**src/rtl/bus_sync_fifo.sv**
```systemverilog
// Show-ahead valid/ready FIFO with wrap-bit pointers.
// ready_o and valid_o come from pointer flops only.
module bus_sync_fifo #(
  parameter int Width = 32,
  parameter int Depth = 8
) (
  input  logic                     clk,
  input  logic                     rst,
  input  logic                     valid_i,
  input  logic [Width-1:0]         data_i,
  output logic                     ready_o,
  output logic                     valid_o,
  output logic [Width-1:0]         data_o,
  input  logic                     ready_i,
  output logic [$clog2(Depth):0]   count_o
);

  localparam int AW = $clog2(Depth);
  localparam int PW = AW + 1;

  logic [Width-1:0] mem [Depth];
  logic [PW-1:0]    wr_ptr;
  logic [PW-1:0]    rd_ptr;
  logic             full;
  logic             empty;
  logic             push;
  logic             pop;

  assign empty = (wr_ptr == rd_ptr);
  assign full  = (wr_ptr[AW-1:0] == rd_ptr[AW-1:0]) &&
                 (wr_ptr[AW] != rd_ptr[AW]);

  assign ready_o = !full;
  assign valid_o = !empty;
  assign data_o  = mem[rd_ptr[AW-1:0]];
  assign count_o = wr_ptr - rd_ptr;

  assign push = valid_i && !full;
  assign pop  = !empty && ready_i;

  always_ff @(posedge clk) begin
    if (rst) begin
      wr_ptr <= '0;
      rd_ptr <= '0;
    end else begin
      if (push) wr_ptr <= wr_ptr + PW'(1);
      if (pop)  rd_ptr <= rd_ptr + PW'(1);
    end
  end

  // Storage is never reset; only the pointers define what is live.
  always_ff @(posedge clk) begin
    if (push && !rst) mem[wr_ptr[AW-1:0]] <= data_i;
  end

endmodule

```
**config.mk**
```make
export PLATFORM = asap7
export DESIGN_NAME = bus_sync_fifo
export DESIGN_NICKNAME = d
export VERILOG_FILES = /design/src/rtl/bus_sync_fifo.sv
export SDC_FILE = /design/constraint.sdc
export NUM_CORES = 1
export LEC_CHECK = 0
export BUFFER_PORTS_ARGS = -buffer_cell BUFx2_ASAP7_75t_R
export CORE_MARGIN = 1
export CORE_UTILIZATION = 66
export CORNER = BC
export CTS_CLUSTER_DIAMETER = 25
export DETAILED_ROUTE_END_ITERATION = 10
export PLACE_DENSITY = 0.87
export SYNTH_ARGS = -nofsm -noshare
export SYNTH_HDL_FRONTEND = slang
export SYNTH_SLANG_ARGS = --single-unit
```
**constraint.sdc**
```tcl
# times in ps, capacitances in fF
create_clock -name clk -period 510 [get_ports clk]
set_input_delay 51 -clock clk [delete_from_list [all_inputs] [get_ports clk]]
set_output_delay 51 -clock clk [all_outputs]
set_load 2 [all_outputs]
```
Word level (Yosys, flattened, before mapping)
Memories as Yosys holds them, arrays and structs flattened. A register that Yosys moved wholly into a read port is not among the register bits.
Cells that the tools add are included.
- $add $sub $neg: 3
- reductions and logical operators: 7
- equality and inequality tests: 3
- muxes and demuxes: 4
- operators with widths (kind ; count):
    4-bit by 1-bit adder with 4-bit output, second input constant ; 2
    3-bit 2-to-1 mux ; 2
    4-bit == test ; 1
    1-bit logical AND ; 4
    4-bit subtractor ; 1
    3-bit == test ; 1
    1-bit logical NOT ; 3
    1-bit 2-to-1 mux ; 2
    1-bit != test ; 1
- input bits: 36
- word-level logic and storage cells: 20
- RAM bits: 256
- memories kept: 1
- register bits after elaboration: 8
- output and inout port bits: 38
- memory list (memory ; words ; bits a word ; rd ports ; clocked after Yosys merged registers in ; write ports ; RTL line ; text):
    mem ; 8 ; 32 ; 1 ; 1 ; 1 ; 21 ; logic [Width-1:0] mem [Depth];

Longest topological paths before layout
Gate-level depths: netlist of run 1.
- word-level depth: 7
- gate-level depth with buffers: 9
- mapped depth without buffers: 5

Worst setup path before layout of run 1
No wires, ideal clock.
- kind: reg-to-output
- start: register (tool-made name)
- end: output port data_o[17]
- data required time: 459.0 ps
- setup slack: 287.6 ps
- arrival time: 171.4 ps
- stages on the path, launching flop included: 8
- path buffers: 3
- cells stage by stage: DFFHQNx1 BUFx2 BUFx2 BUFx2 NAND2x1 OA211x2 AO21x1 OA21x2
- RTL lines (element ; RTL line ; text):
    end, declared ; 13 ; output logic [Width-1:0] data_o,

==> results of run 1 <==
worst reg2reg max path, stage delays in order (launching register included):
cell	delay (ps)
DFFHQNx1	70
XNOR2x2	34
AND4x2	70
BUFx6f	60
BUFx3	107
OR3x1	29
OA21x2	16
logic make-up (layout without fill, tap and decap cells):
| logic type | Yosys count | in the layout | synth area share [%] |
|---|---|---|---|
| AOI/OAI and AO/OA | 460 | 460 | 24.3 |
| and+or+nand+nor | 451 | 451 | 21.0 |
| adders and majority gates | 2 | 2 | 0.213 |
| buffers and inverters | 436 | 425 | 13.2 |
| xor gates and xnor gates | 6 | 6 | 0.511 |
| DFF | 267 | 267 | 40.7 |
power by group through the flow:
| stage | clock network (mW) | logic [mW] | registers (mW) |
|---|---|---|---|
| floorplan | 0 | 0.555 | 1.15 |
| global placement | 0 | 0.622 | 1.17 |
| detailed placement | 0 | 0.627 | 1.17 |
| CTS | 0.685 | 0.632 | 1.14 |
| global route | 0.711 | 0.663 | 1.15 |
| finish | 0.688 | 0.637 | 1.14 |
sequential cells by signal (all words and copies together), names as in the netlist, named ones only:
name / count
mem: 256
rd_ptr: 4
wr_ptr: 4
layout make-up:
cell class | instances | area (um^2) | share of cell area, %
clock buffer | 56 | 8.30 | 4.20
sequential | 267 | 77.9 | 39.5
inverter | 271 | 11.9 | 6.03
timing repair buffer | 98 | 7.49 | 3.80
multi-input combinational | 919 | 88.1 | 44.7
tap | 124 | 3.62 | 1.83
cells in the mapped netlist (all sizes together):
master | n | area [um^2]
AND2 | 1 | 0.0875
OR2 | 1 | 0.0875
NAND2 | 101 | 8.84
AND4 | 3 | 0.306
XOR2 | 1 | 0.160
INV | 271 | 11.9
OA211 | 99 | 11.5
AO21 | 132 | 11.5
OR3 | 228 | 19.9
BUF | 165 | 13.4
OAI21 | 3 | 0.350
NOR2 | 39 | 3.76
XNOR2 | 5 | 0.816
AND5 | 1 | 0.292
OR5 | 2 | 0.233
AOI21 | 1 | 0.117
DFFHQN | 267 | 77.9
AND3 | 69 | 6.04
OR4 | 6 | 0.612
FA | 2 | 0.408
OA21 | 225 | 23.0
worst min path at each step:
stage	from	endpoint	cells past startpoint
after CTS	data_i[3]	mem[4][3]	3
final	data_i[29]	mem[0][29]	3
after floorplan	rd_ptr[1]	register	1
after global routing	data_i[29]	mem[0][29]	3
after detailed placement	mem[4][9]	mem[4][9]	2
after global placement	mem[4][5]	mem[4][5]	2
what timing repair did:
action	4_1_cts	5_1_grt
endpoints found under the hold margin	2	14
hold buffers	1	8
resized for setup	0	0
stage by stage:
step	hold slack [ps]	power (mW)
finish	3.41	2.47
global placement	44.7	1.79
CTS	0.343	2.46
detailed placement	44.8	1.80
global route	0.0678	2.53
floorplan	43.5	1.71
routing by layer:
layer | up-vias | GRT usage, % | share of wire, %
M1 | 5260 | - | -
M2 | 7377 | 31.5 | 35
M3 | 1056 | 27.6 | 49
M4 | 112 | 3.22 | 15
M5 | 0 | 2.12 | 2.3
M6 | 0 | 0 | 0
M7 | - | 0 | 0
==> metrics.txt, run 1 <==
# TYPE chip_impl_metric gauge
chip_impl_metric{name="routed_wl",unit="mm"} 4.09
chip_impl_info{name="timing.critical_path.cells",value="INVx1 -> OA211x2 -> AO21x1 -> OA21x2 -> BUFx2"} 1
chip_impl_metric{name="fillerInstances",unit=""} 1471
chip_impl_metric{name="die_y",unit="um"} 19.0
chip_impl_metric{name="final_net_count",unit=""} 1625
chip_impl_info{name="rsz0062_at_grt",value="false"} 1
chip_impl_info{name="clock_tree_from_tritoncts",value="built"} 1
chip_impl_metric{name="cp_data_required_time",unit="ps"} 459
chip_impl_metric{name="grt_remaining_overflow",unit=""} 0
chip_impl_metric{name="cts_inserted_buffers",unit=""} 30
chip_impl_metric{name="final-instance-count-excl-fill",unit=""} 1735
chip_impl_metric{name="largest_net_degree_at_the_start_of_global_routing",unit=""} 131
chip_impl_metric{name="syn2layout_area_growth",unit="%"} 3.16
chip_impl_metric{name="post-route-cell-area",unit="um^2"} 197
chip_impl_metric{name="place_worst_setup_slack",unit="ps"} 144
chip_impl_metric{name="vias_per_cell",unit=""} 7.96
chip_impl_metric{name="cp_max_fo",unit=""} 37
chip_impl_metric{name="clockPowerShare",unit="%"} 27.9
chip_impl_metric{name="starting_density_of_the_core",unit="%"} 67.4
chip_impl_metric{name="synth_cell_type_count",unit=""} 27
chip_impl_metric{name="critPathArrivalTime",unit="ps"} 385
chip_impl_metric{name="power.ir.vdd_worst",unit="uV"} 4890
chip_impl_metric{name="period_minus_slack",unit="ps"} 436
chip_impl_metric{name="worst-path-buf-inv",unit=""} 2
chip_impl_metric{name="ant_nets",unit=""} 0
chip_impl_metric{name="achievable_freq",unit="MHz"} 2300
chip_impl_info{name="endpoint",value="data_o[23]"} 1
chip_impl_metric{name="grt_pass1_vias",unit=""} 12300
chip_impl_metric{name="boundaryPins",unit=""} 74
chip_impl_metric{name="detailed_place_hpwl",unit="mm"} 2.21
chip_impl_info{name="crit_type",value="reg2out"} 1
chip_impl_metric{name="static-leakage-power",unit="nW"} 128
chip_impl_metric{name="io_buffer_count",unit=""} 73
chip_impl_metric{name="first_pass_grt_wire_length",unit="mm"} 6.26
chip_impl_metric{name="routedWlPerCell",unit="um"} 2.36
chip_impl_metric{name="path_clk_slew",unit="ps"} 12
chip_impl_metric{name="cell_internal_power_dissipation",unit="mW"} 1.82
chip_impl_metric{name="total_routing_usage_gr",unit="%"} 13.3
chip_impl_metric{name="placer_congestion_estimate",unit=""} 0.570
chip_impl_metric{name="synth.avg_cell_area",unit="um^2"} 0.118
chip_impl_metric{name="coreArea",unit="um^2"} 284
chip_impl_metric{name="synthesis.nets",unit=""} 1660
chip_impl_info{name="layout.cells.most_common",value="INVx1"} 1
chip_impl_metric{name="number_of_cells_on_the_critical_path",unit=""} 5
chip_impl_metric{name="yosys_register_bits",unit=""} 267
chip_impl_metric{name="setup_violations",unit=""} 0
chip_impl_info{name="timing.critical_path.from_type",value="register"} 1
chip_impl_metric{name="max_slew.worst_pin.slew",unit="ps"} 263
chip_impl_metric{name="seq_area_frac_synth",unit="%"} 40.7
chip_impl_metric{name="cells_after_synthesis",unit=""} 1622
chip_impl_metric{name="net-switching-power",unit="mW"} 0.647
chip_impl_metric{name="clock_tree.buffer_depth",unit=""} 3
chip_impl_info{name="critPathCaptureType",value="output port"} 1
chip_impl_metric{name="worst-r2r-cell-count",unit=""} 6
chip_impl_metric{name="regToRegSetupSlack",unit="ps"} 116
chip_impl_metric{name="slew_viol_final",unit=""} 0
chip_impl_metric{name="post_route_core_utilization",unit="%"} 69.5
chip_impl_metric{name="critical-path-max-stage-delay",unit="ps"} 91
chip_impl_metric{name="final.period_utilization",unit="%"} 85.4
chip_impl_metric{name="finalClockSkew",unit="ps"} 6.54
chip_impl_info{name="worstReg2RegStart",value="wr_ptr[1]"} 1
chip_impl_metric{name="maxCapViolCount",unit=""} 0
chip_impl_info{name="min-delay-path-class",value="in2reg"} 1
chip_impl_metric{name="num_vias",unit=""} 13800
chip_impl_metric{name="insertion_delay",unit="ps"} 78
chip_impl_metric{name="power_per_cell_area",unit="nW/um^2"} 12500
chip_impl_metric{name="dr_wl_m4",unit="um"} 593
chip_impl_metric{name="fp.dieW",unit="um"} 19.0
chip_impl_metric{name="drive_above_1_share",unit="%"} 30.8
chip_impl_metric{name="power_frac_comb",unit="%"} 25.8
chip_impl_metric{name="fin_ws",unit="ps"} 74.5
chip_impl_metric{name="route.layer.m2.wl",unit="mm"} 1.42
chip_impl_metric{name="die_area",unit="um^2"} 362
chip_impl_metric{name="number_of_h_tree_branching_levels",unit=""} 1
chip_impl_info{name="mostFrequentLayoutCells",value="INVx1 (270), DFFHQNx1 (265), OR3x1 (228), OA21x2 (225), AO21x1 (132)"} 1
chip_impl_metric{name="rows",unit=""} 62
chip_impl_metric{name="post_dp_cell_area",unit="um^2"} 188
chip_impl_metric{name="clkSinkCount",unit=""} 267
chip_impl_metric{name="sw_share",unit="%"} 26.2
chip_impl_info{name="status",value="finished clean"} 1
chip_impl_metric{name="syn_area",unit="um^2"} 191
chip_impl_info{name="critical_path.slowest_cell",value="INVx1"} 1
chip_impl_metric{name="drt_first_pass_iters",unit=""} 4
chip_impl_metric{name="count_of_unresolved_drc_violations_after_routing",unit=""} 0
chip_impl_metric{name="ys.warnings.count",unit=""} 1
chip_impl_metric{name="placed_cells",unit=""} 1670
chip_impl_info{name="critPathTopFamily",value="buffers and inverters"} 1
chip_impl_info{name="rr_endpoint",value="mem[7][25]"} 1
chip_impl_metric{name="postCtsSetupRepairBufs",unit=""} 0
chip_impl_metric{name="wl_m3",unit="mm"} 1.98
chip_impl_info{name="cts-root-buf",value="BUFx4"} 1
chip_impl_metric{name="timing_hold_violations_final",unit=""} 0
chip_impl_metric{name="timing.slew.headroom",unit="%"} 17.9
chip_impl_metric{name="drt_iter0_drc",unit=""} 357
chip_impl_metric{name="seq_power_share",unit="%"} 46.3
chip_impl_metric{name="setup-tns-final",unit="ps"} 0
chip_impl_metric{name="antenna-diode-count",unit=""} 0
(Power assumes the default switching activity.)
==> run 2, diff against run 1 <==
--- a/config.mk
+++ b/config.mk
@@ -7,11 +7,11 @@
 export LEC_CHECK = 0
 export BUFFER_PORTS_ARGS = -buffer_cell BUFx2_ASAP7_75t_R
 export CORE_MARGIN = 1
-export CORE_UTILIZATION = 66
+export CORE_UTILIZATION = 60
 export CORNER = BC
 export CTS_CLUSTER_DIAMETER = 25
 export DETAILED_ROUTE_END_ITERATION = 10
-export PLACE_DENSITY = 0.87
+export PLACE_DENSITY = 0.8
 export SYNTH_ARGS = -nofsm -noshare
 export SYNTH_HDL_FRONTEND = slang
 export SYNTH_SLANG_ARGS = --single-unit
==> run 2 against run 1 <==
Against the previous run: power shrank 1.0%; combinational power fell by 1%; cell count down 0.23%; clock-buffer cell count down 1; maximum frequency down 4.5%; via count decreased by 0.22%.
==> metrics.txt, run 2 (synthesis results as in run 1) <==
# TYPE chip_impl_metric gauge
chip_impl_info{name="min-delay-path-class",value="in2reg"} 1
chip_impl_metric{name="io_buffer_count",unit=""} 73
chip_impl_metric{name="count_of_unresolved_drc_violations_after_routing",unit=""} 0
chip_impl_info{name="rsz0062_at_grt",value="false"} 1
chip_impl_metric{name="cell_internal_power_dissipation",unit="mW"} 1.80
chip_impl_info{name="worst_hold_path.endpoint",value="mem[0][23]"} 1
chip_impl_info{name="critPathCaptureType",value="output port"} 1
chip_impl_info{name="min_from",value="data_i[23]"} 1
chip_impl_metric{name="routed_wl",unit="mm"} 4.15
chip_impl_metric{name="power_per_cell_area",unit="nW/um^2"} 12400
chip_impl_info{name="timing.critical_path.from_type",value="register"} 1
chip_impl_metric{name="die_area",unit="um^2"} 394
chip_impl_metric{name="first_pass_grt_wire_length",unit="mm"} 6.33
chip_impl_metric{name="drt_iter0_drc",unit=""} 409
chip_impl_metric{name="syn2layout_area_growth",unit="%"} 2.69
chip_impl_metric{name="rows",unit=""} 65
chip_impl_metric{name="final.period_utilization",unit="%"} 89.5
chip_impl_metric{name="fp.dieW",unit="um"} 19.9
chip_impl_info{name="mostFrequentLayoutCells",value="INVx1 (270), DFFHQNx1 (265), OR3x1 (228), OA21x2 (225), AO21x1 (132)"} 1
chip_impl_metric{name="cts_inserted_buffers",unit=""} 30
chip_impl_metric{name="detailed_place_hpwl",unit="mm"} 2.21
chip_impl_metric{name="clock_tree.buffer_depth",unit=""} 3
chip_impl_metric{name="setup-tns-final",unit="ps"} 0
chip_impl_metric{name="antenna-diode-count",unit=""} 0
chip_impl_metric{name="timing_hold_violations_final",unit=""} 0
chip_impl_metric{name="wl_m3",unit="mm"} 1.96
chip_impl_metric{name="path_clk_slew",unit="ps"} 13
chip_impl_metric{name="number_of_h_tree_branching_levels",unit=""} 1
chip_impl_metric{name="largest_net_degree_at_the_start_of_global_routing",unit=""} 141
chip_impl_metric{name="timing.slew.headroom",unit="%"} 26.7
chip_impl_metric{name="final_net_count",unit=""} 1615
chip_impl_metric{name="seq_power_share",unit="%"} 47.1
chip_impl_info{name="status",value="finished clean"} 1
chip_impl_metric{name="num_vias",unit=""} 13800
chip_impl_metric{name="critPathArrivalTime",unit="ps"} 405
chip_impl_metric{name="dr_wl_m4",unit="um"} 536
chip_impl_metric{name="regToRegSetupSlack",unit="ps"} 141
chip_impl_metric{name="period_minus_slack",unit="ps"} 456
chip_impl_metric{name="route.layer.m2.wl",unit="mm"} 1.53
chip_impl_info{name="layout.cells.most_common",value="INVx1"} 1
chip_impl_metric{name="placer_congestion_estimate",unit=""} 0.546
chip_impl_metric{name="static-leakage-power",unit="nW"} 127
chip_impl_metric{name="total_routing_usage_gr",unit="%"} 12.5
chip_impl_metric{name="starting_density_of_the_core",unit="%"} 61.2
chip_impl_metric{name="setup_violations",unit=""} 0
chip_impl_metric{name="worst-r2r-cell-count",unit=""} 5
chip_impl_metric{name="grt_remaining_overflow",unit=""} 0
chip_impl_metric{name="maxCapViolCount",unit=""} 0
chip_impl_info{name="cts-root-buf",value="BUFx4"} 1
chip_impl_metric{name="cp_data_required_time",unit="ps"} 459
chip_impl_info{name="rr_endpoint",value="mem[0][22]"} 1
chip_impl_metric{name="vias_per_cell",unit=""} 7.96
chip_impl_info{name="clock_tree_from_tritoncts",value="built"} 1
chip_impl_metric{name="routedWlPerCell",unit="um"} 2.39
chip_impl_metric{name="drt_first_pass_iters",unit=""} 4
chip_impl_metric{name="achievable_freq",unit="MHz"} 2190
chip_impl_metric{name="finalHoldWorstSlack",unit="ps"} 3.88
chip_impl_metric{name="clkSinkCount",unit=""} 267
chip_impl_metric{name="power.ir.vdd_worst",unit="uV"} 3540
chip_impl_metric{name="postCtsSetupRepairBufs",unit=""} 0
chip_impl_metric{name="fillerInstances",unit=""} 1618
chip_impl_metric{name="min_delay_path_depth",unit=""} 3
chip_impl_metric{name="drive_above_1_share",unit="%"} 30.4
chip_impl_metric{name="die_y",unit="um"} 19.9
chip_impl_metric{name="slew_viol_final",unit=""} 0
chip_impl_metric{name="coreArea",unit="um^2"} 313
chip_impl_info{name="worstReg2RegStart",value="wr_ptr[1]"} 1
chip_impl_metric{name="grt_pass1_vias",unit=""} 12200
chip_impl_metric{name="net-switching-power",unit="mW"} 0.647
chip_impl_metric{name="clockPowerShare",unit="%"} 27.2
chip_impl_metric{name="number_of_flip_flops_under_the_largest_register_name",unit=""} 256
chip_impl_metric{name="ant_nets",unit=""} 0
chip_impl_metric{name="cp_max_fo",unit=""} 59
chip_impl_metric{name="post-layout-total-power",unit="mW"} 2.44
chip_impl_metric{name="finalClockSkew",unit="ps"} 7.40
chip_impl_metric{name="max_slew.worst_pin.slew",unit="ps"} 235
chip_impl_metric{name="insertion_delay",unit="ps"} 77
chip_impl_metric{name="sw_share",unit="%"} 26.5
chip_impl_metric{name="boundaryPins",unit=""} 74
chip_impl_info{name="crit_type",value="reg2out"} 1
chip_impl_metric{name="power_frac_comb",unit="%"} 25.8
[run 2: cell count changes in the layout (fill, tap and decap cells not counted)]
cell    change
BUFx2       -6
BUFx8       +1
BUFx24      -1
BUFx3       -4
BUFx6f      +1
INVx3       +1
BUFx4f      -2
[run 2: what timing repair did]
action,CTS,global route
gates resized for setup,0,0
setup endpoints to repair,0,0
hold buffers,0,2
hold endpoints to repair,0,2
[run 2: worst max-delay path by stage]
stage,endpoint,start,cells after the start
2_1_floorplan,data_o[17],register,7
3_3_place_gp,data_o[28],register,5
3_5_place_dp,data_o[4],register,5
4_1_cts,data_o[28],register,5
5_1_grt,data_o[28],register,5
6_report,data_o[29],register,5
[run 2: cell type report]
class | count | area [um^2] | share of cell area [%]
flip-flops and latches | 267 | 77.9 | 39.7
clock buffers | 55 | 7.87 | 4.01
multi-input cells | 919 | 88.1 | 44.9
inverters | 271 | 11.9 | 6.06
clock inverters | 1 | 0.0729 | 0.0371
well taps | 130 | 3.79 | 1.93
repair buffers | 88 | 6.78 | 3.45
[run 2: power groups by stage]
stage,registers (mW),logic (mW),clock network (mW)
finish,1.15,0.630,0.664
global route,1.16,0.656,0.689
CTS,1.15,0.626,0.663
detailed placement,1.17,0.622,0
global placement,1.17,0.618,0
floorplan,1.15,0.555,0
[run 2: routing by layer]
metal  up-vias  global-route usage (%)  share of wire [%]
M1        5240                       -                  -
M2        7368                    31.1                 37
M3        1047                    24.9                 47
M4         120                    2.46                 13
M5           0                    2.24                2.8
M6           0                       0                  0
M7           -                       0                  0
[run 2: worst max-delay path, cell delays in order (launching register included)]
cell and delay (ps):
DFFHQNx3 100, INVx1 101, OA211x2 62, OR3x1 22
OA21x2 14, BUFx2 16
[run 2: through the flow]
stage	setup WS [ps]	cell area, um^2	utilization [%]	std cells
floorplan	288	191	-	1622
global placement	144	188	60.2	1673
detailed placement	144	188	60.2	1673
CTS	63.6	196	62.8	1729
global route	40.5	196	62.8	1731
finish	53.7	196	62.8	1731
==> run 3, diff against run 2 <==
==> constraint.sdc (replaced) <==
# times in ps, capacitances in fF
create_clock -name clk -period 470 [get_ports clk]
set_input_delay 47 -clock clk [delete_from_list [all_inputs] [get_ports clk]]
set_output_delay 47 -clock clk [all_outputs]
set_load 2 [all_outputs]
==> run 3 against run 2 <==
Against the previous run: worst hold slack lost 1.1 ps; power is 7.3% higher; global-route usage shrank 0.093 points; clock power increased by 3.3%; sequential power is 8% higher; setup slack better by 7.5 ps; critical path depth stayed put; critical path type unchanged; register-to-register slack worse by 23 ps.
==> metrics.txt, run 3 (synthesis results as in run 1) <==
# TYPE chip_impl_metric gauge
chip_impl_info{name="status",value="finished clean"} 1
chip_impl_metric{name="power_per_cell_area",unit="nW/um^2"} 13200
chip_impl_metric{name="post_dp_cell_area",unit="um^2"} 189
chip_impl_metric{name="sw_share",unit="%"} 26.4
chip_impl_metric{name="cts_inserted_buffers",unit=""} 30
chip_impl_info{name="clock_tree_from_tritoncts",value="built"} 1
chip_impl_info{name="worstReg2RegStart",value="wr_ptr[1]"} 1
chip_impl_metric{name="fp.dieW",unit="um"} 19.9
chip_impl_metric{name="max_slew.worst_pin.slew",unit="ps"} 218
chip_impl_metric{name="path_clk_slew",unit="ps"} 12
chip_impl_metric{name="cts-resized-gates",unit=""} 0
chip_impl_info{name="timing.critical_path.cells",value="INVx1 -> OA211x2 -> OR3x1 -> OA21x2 -> BUFx2"} 1
chip_impl_metric{name="count_of_unresolved_drc_violations_after_routing",unit=""} 0
chip_impl_metric{name="setup-tns-final",unit="ps"} 0
chip_impl_metric{name="num_vias",unit=""} 13800
chip_impl_metric{name="detailed_place_hpwl",unit="mm"} 2.18
chip_impl_metric{name="insertion_delay",unit="ps"} 76
chip_impl_metric{name="drt_iter0_drc",unit=""} 394
chip_impl_metric{name="boundaryPins",unit=""} 74
chip_impl_metric{name="net-switching-power",unit="mW"} 0.693
chip_impl_metric{name="fillerInstances",unit=""} 1727
chip_impl_metric{name="power.ir.vdd_worst",unit="uV"} 3730
chip_impl_metric{name="number_of_h_tree_branching_levels",unit=""} 1
chip_impl_metric{name="clock_tree.buffer_depth",unit=""} 3
chip_impl_info{name="min-delay-path-class",value="in2reg"} 1
chip_impl_metric{name="worst-path-buf-inv",unit=""} 2
chip_impl_metric{name="static-leakage-power",unit="nW"} 128
chip_impl_metric{name="io_buffer_count",unit=""} 73
chip_impl_metric{name="route.layer.m2.wl",unit="mm"} 1.46
chip_impl_metric{name="critPathArrivalTime",unit="ps"} 362
chip_impl_metric{name="period_minus_slack",unit="ps"} 409
chip_impl_metric{name="die_y",unit="um"} 19.9
chip_impl_info{name="min_from",value="data_i[11]"} 1
chip_impl_metric{name="final.period_utilization",unit="%"} 87.0
chip_impl_metric{name="placer_congestion_estimate",unit=""} 0.538
chip_impl_metric{name="antenna-diode-count",unit=""} 0
chip_impl_info{name="critPathCaptureType",value="output port"} 1
chip_impl_info{name="critPathTopFamily",value="buffers and inverters"} 1
chip_impl_metric{name="clkSinkCount",unit=""} 267
chip_impl_metric{name="post-route-cell-area",unit="um^2"} 198
chip_impl_metric{name="dr_wl_m4",unit="um"} 530
chip_impl_metric{name="setup_violations",unit=""} 0
chip_impl_info{name="cts-root-buf",value="BUFx4"} 1
chip_impl_metric{name="cell_internal_power_dissipation",unit="mW"} 1.93
chip_impl_metric{name="maxCapViolCount",unit=""} 0
chip_impl_metric{name="routedWlPerCell",unit="um"} 2.33
chip_impl_metric{name="cp_max_fo",unit=""} 33
chip_impl_metric{name="ant_nets",unit=""} 0
chip_impl_metric{name="achievable_freq",unit="MHz"} 2450
chip_impl_metric{name="starting_density_of_the_core",unit="%"} 61.2
chip_impl_metric{name="cp_data_required_time",unit="ps"} 423
chip_impl_info{name="rsz0062_at_grt",value="false"} 1
chip_impl_metric{name="die_area",unit="um^2"} 394
chip_impl_metric{name="drt_first_pass_iters",unit=""} 4
chip_impl_metric{name="drive_above_1_share",unit="%"} 31.7
chip_impl_metric{name="final_net_count",unit=""} 1649
chip_impl_metric{name="timing_hold_violations_final",unit=""} 0
chip_impl_metric{name="slew_viol_final",unit=""} 0
chip_impl_info{name="crit_type",value="reg2out"} 1
chip_impl_metric{name="number_of_flip_flops_under_the_largest_register_name",unit=""} 256
chip_impl_metric{name="syn2layout_area_growth",unit="%"} 3.74
chip_impl_metric{name="rows",unit=""} 65
chip_impl_metric{name="total_routing_usage_gr",unit="%"} 12.4
chip_impl_metric{name="finalClockSkew",unit="ps"} 6.81
chip_impl_info{name="critical_path.slowest_cell",value="INVx1"} 1
chip_impl_metric{name="vias_per_cell",unit=""} 7.85
chip_impl_metric{name="first_pass_grt_wire_length",unit="mm"} 6.26
chip_impl_metric{name="routed_wl",unit="mm"} 4.10
chip_impl_metric{name="grt_pass1_vias",unit=""} 12200
chip_impl_info{name="timing.critical_path.from_type",value="register"} 1
chip_impl_metric{name="power_frac_comb",unit="%"} 26.5
chip_impl_metric{name="largest_net_degree_at_the_start_of_global_routing",unit=""} 130
chip_impl_metric{name="seq_power_share",unit="%"} 47.3
chip_impl_info{name="layout.cells.most_common",value="INVx1"} 1
chip_impl_metric{name="coreArea",unit="um^2"} 313
chip_impl_metric{name="timing.slew.headroom",unit="%"} 31.8
chip_impl_metric{name="clockPowerShare",unit="%"} 26.1
chip_impl_metric{name="wl_m3",unit="mm"} 2.01
chip_impl_metric{name="critical-path-max-stage-delay",unit="ps"} 83
chip_impl_metric{name="grt_remaining_overflow",unit=""} 0
chip_impl_info{name="mostFrequentLayoutCells",value="INVx1 (270), DFFHQNx1 (265), OR3x1 (228), OA21x2 (225), AO21x1 (132)"} 1
[run 3: cell types whose count changed in the layout (fill, tap and decap cells not counted), sizes merged]
cell	previous run	this run
BUF	143	176
INV	272	271
[run 3: worst register-to-register path, stage delays in order, from the launching register on]
cell	delay (ps)
DFFHQNx1	70
XNOR2x2	34
AND4x2	44
BUFx3	59
NOR2x2	89
OA21x2	50
[run 3: what timing repair did]
action	4_1_cts	5_1_grt
hold endpoints to repair	43	14
hold buffers	22	10
setup buffers	0	0
setup endpoints to repair	0	0
[run 3: path summary, 6_finish.rpt]
| path | to | slack [ps] | cells past startpoint |
|---|---|---|---|
| hold reg to reg | register | 45 | 1 |
| hold / removal | mem[4][11] | 3 | 3 |
| setup / recovery | data_o[9] | 61 | 5 |
| setup reg to reg | mem[7][18] | 118 | 5 |
[run 3: power groups by stage]
stage	clock network [mW]	logic, mW	registers [mW]
finish	0.686	0.697	1.24
global route	0.711	0.728	1.25
CTS	0.685	0.693	1.24
detailed placement	0	0.684	1.27
global placement	0	0.678	1.27
floorplan	0	0.603	1.25
[run 3: final cells by class]
type,instances,area [um^2],share of cell area (%)
Multi-Input combinational cell,919,88.1,44.4
Sequential cell,267,77.9,39.3
Inverter,271,11.9,5.99
Timing Repair Buffer,122,9.32,4.69
Clock buffer,54,7.42,3.74
Tap cell,130,3.79,1.91
[run 3: metal layers]
layer | share of wire, % | global-route usage [%] | vias up
M3 | 49 | 26.2 | 1006
M4 | 13 | 1.93 | 106
M2 | 36 | 29.9 | 7417
M7 | 0 | 0 | -
M1 | - | - | 5306
M6 | 0.049 | 0 | 0
M5 | 2.4 | 1.78 | 2
[run 3: per-stage QoR]
| step | setup WS [ps] | cells | power (mW) | util [%] | hold WS (ps) |
|---|---|---|---|---|---|
| floorplan | 252 | 1622 | 1.85 | - | 43.5 |
| global placement | 124 | 1677 | 1.94 | 60.3 | 44.7 |
| detailed placement | 122 | 1677 | 1.95 | 60.3 | 44.7 |
| CTS | 62.2 | 1753 | 2.62 | 63.2 | 0.111 |
| global route | 48.9 | 1763 | 2.69 | 63.5 | 0.957 |
| finish | 61.2 | 1763 | 2.62 | 63.5 | 2.81 |
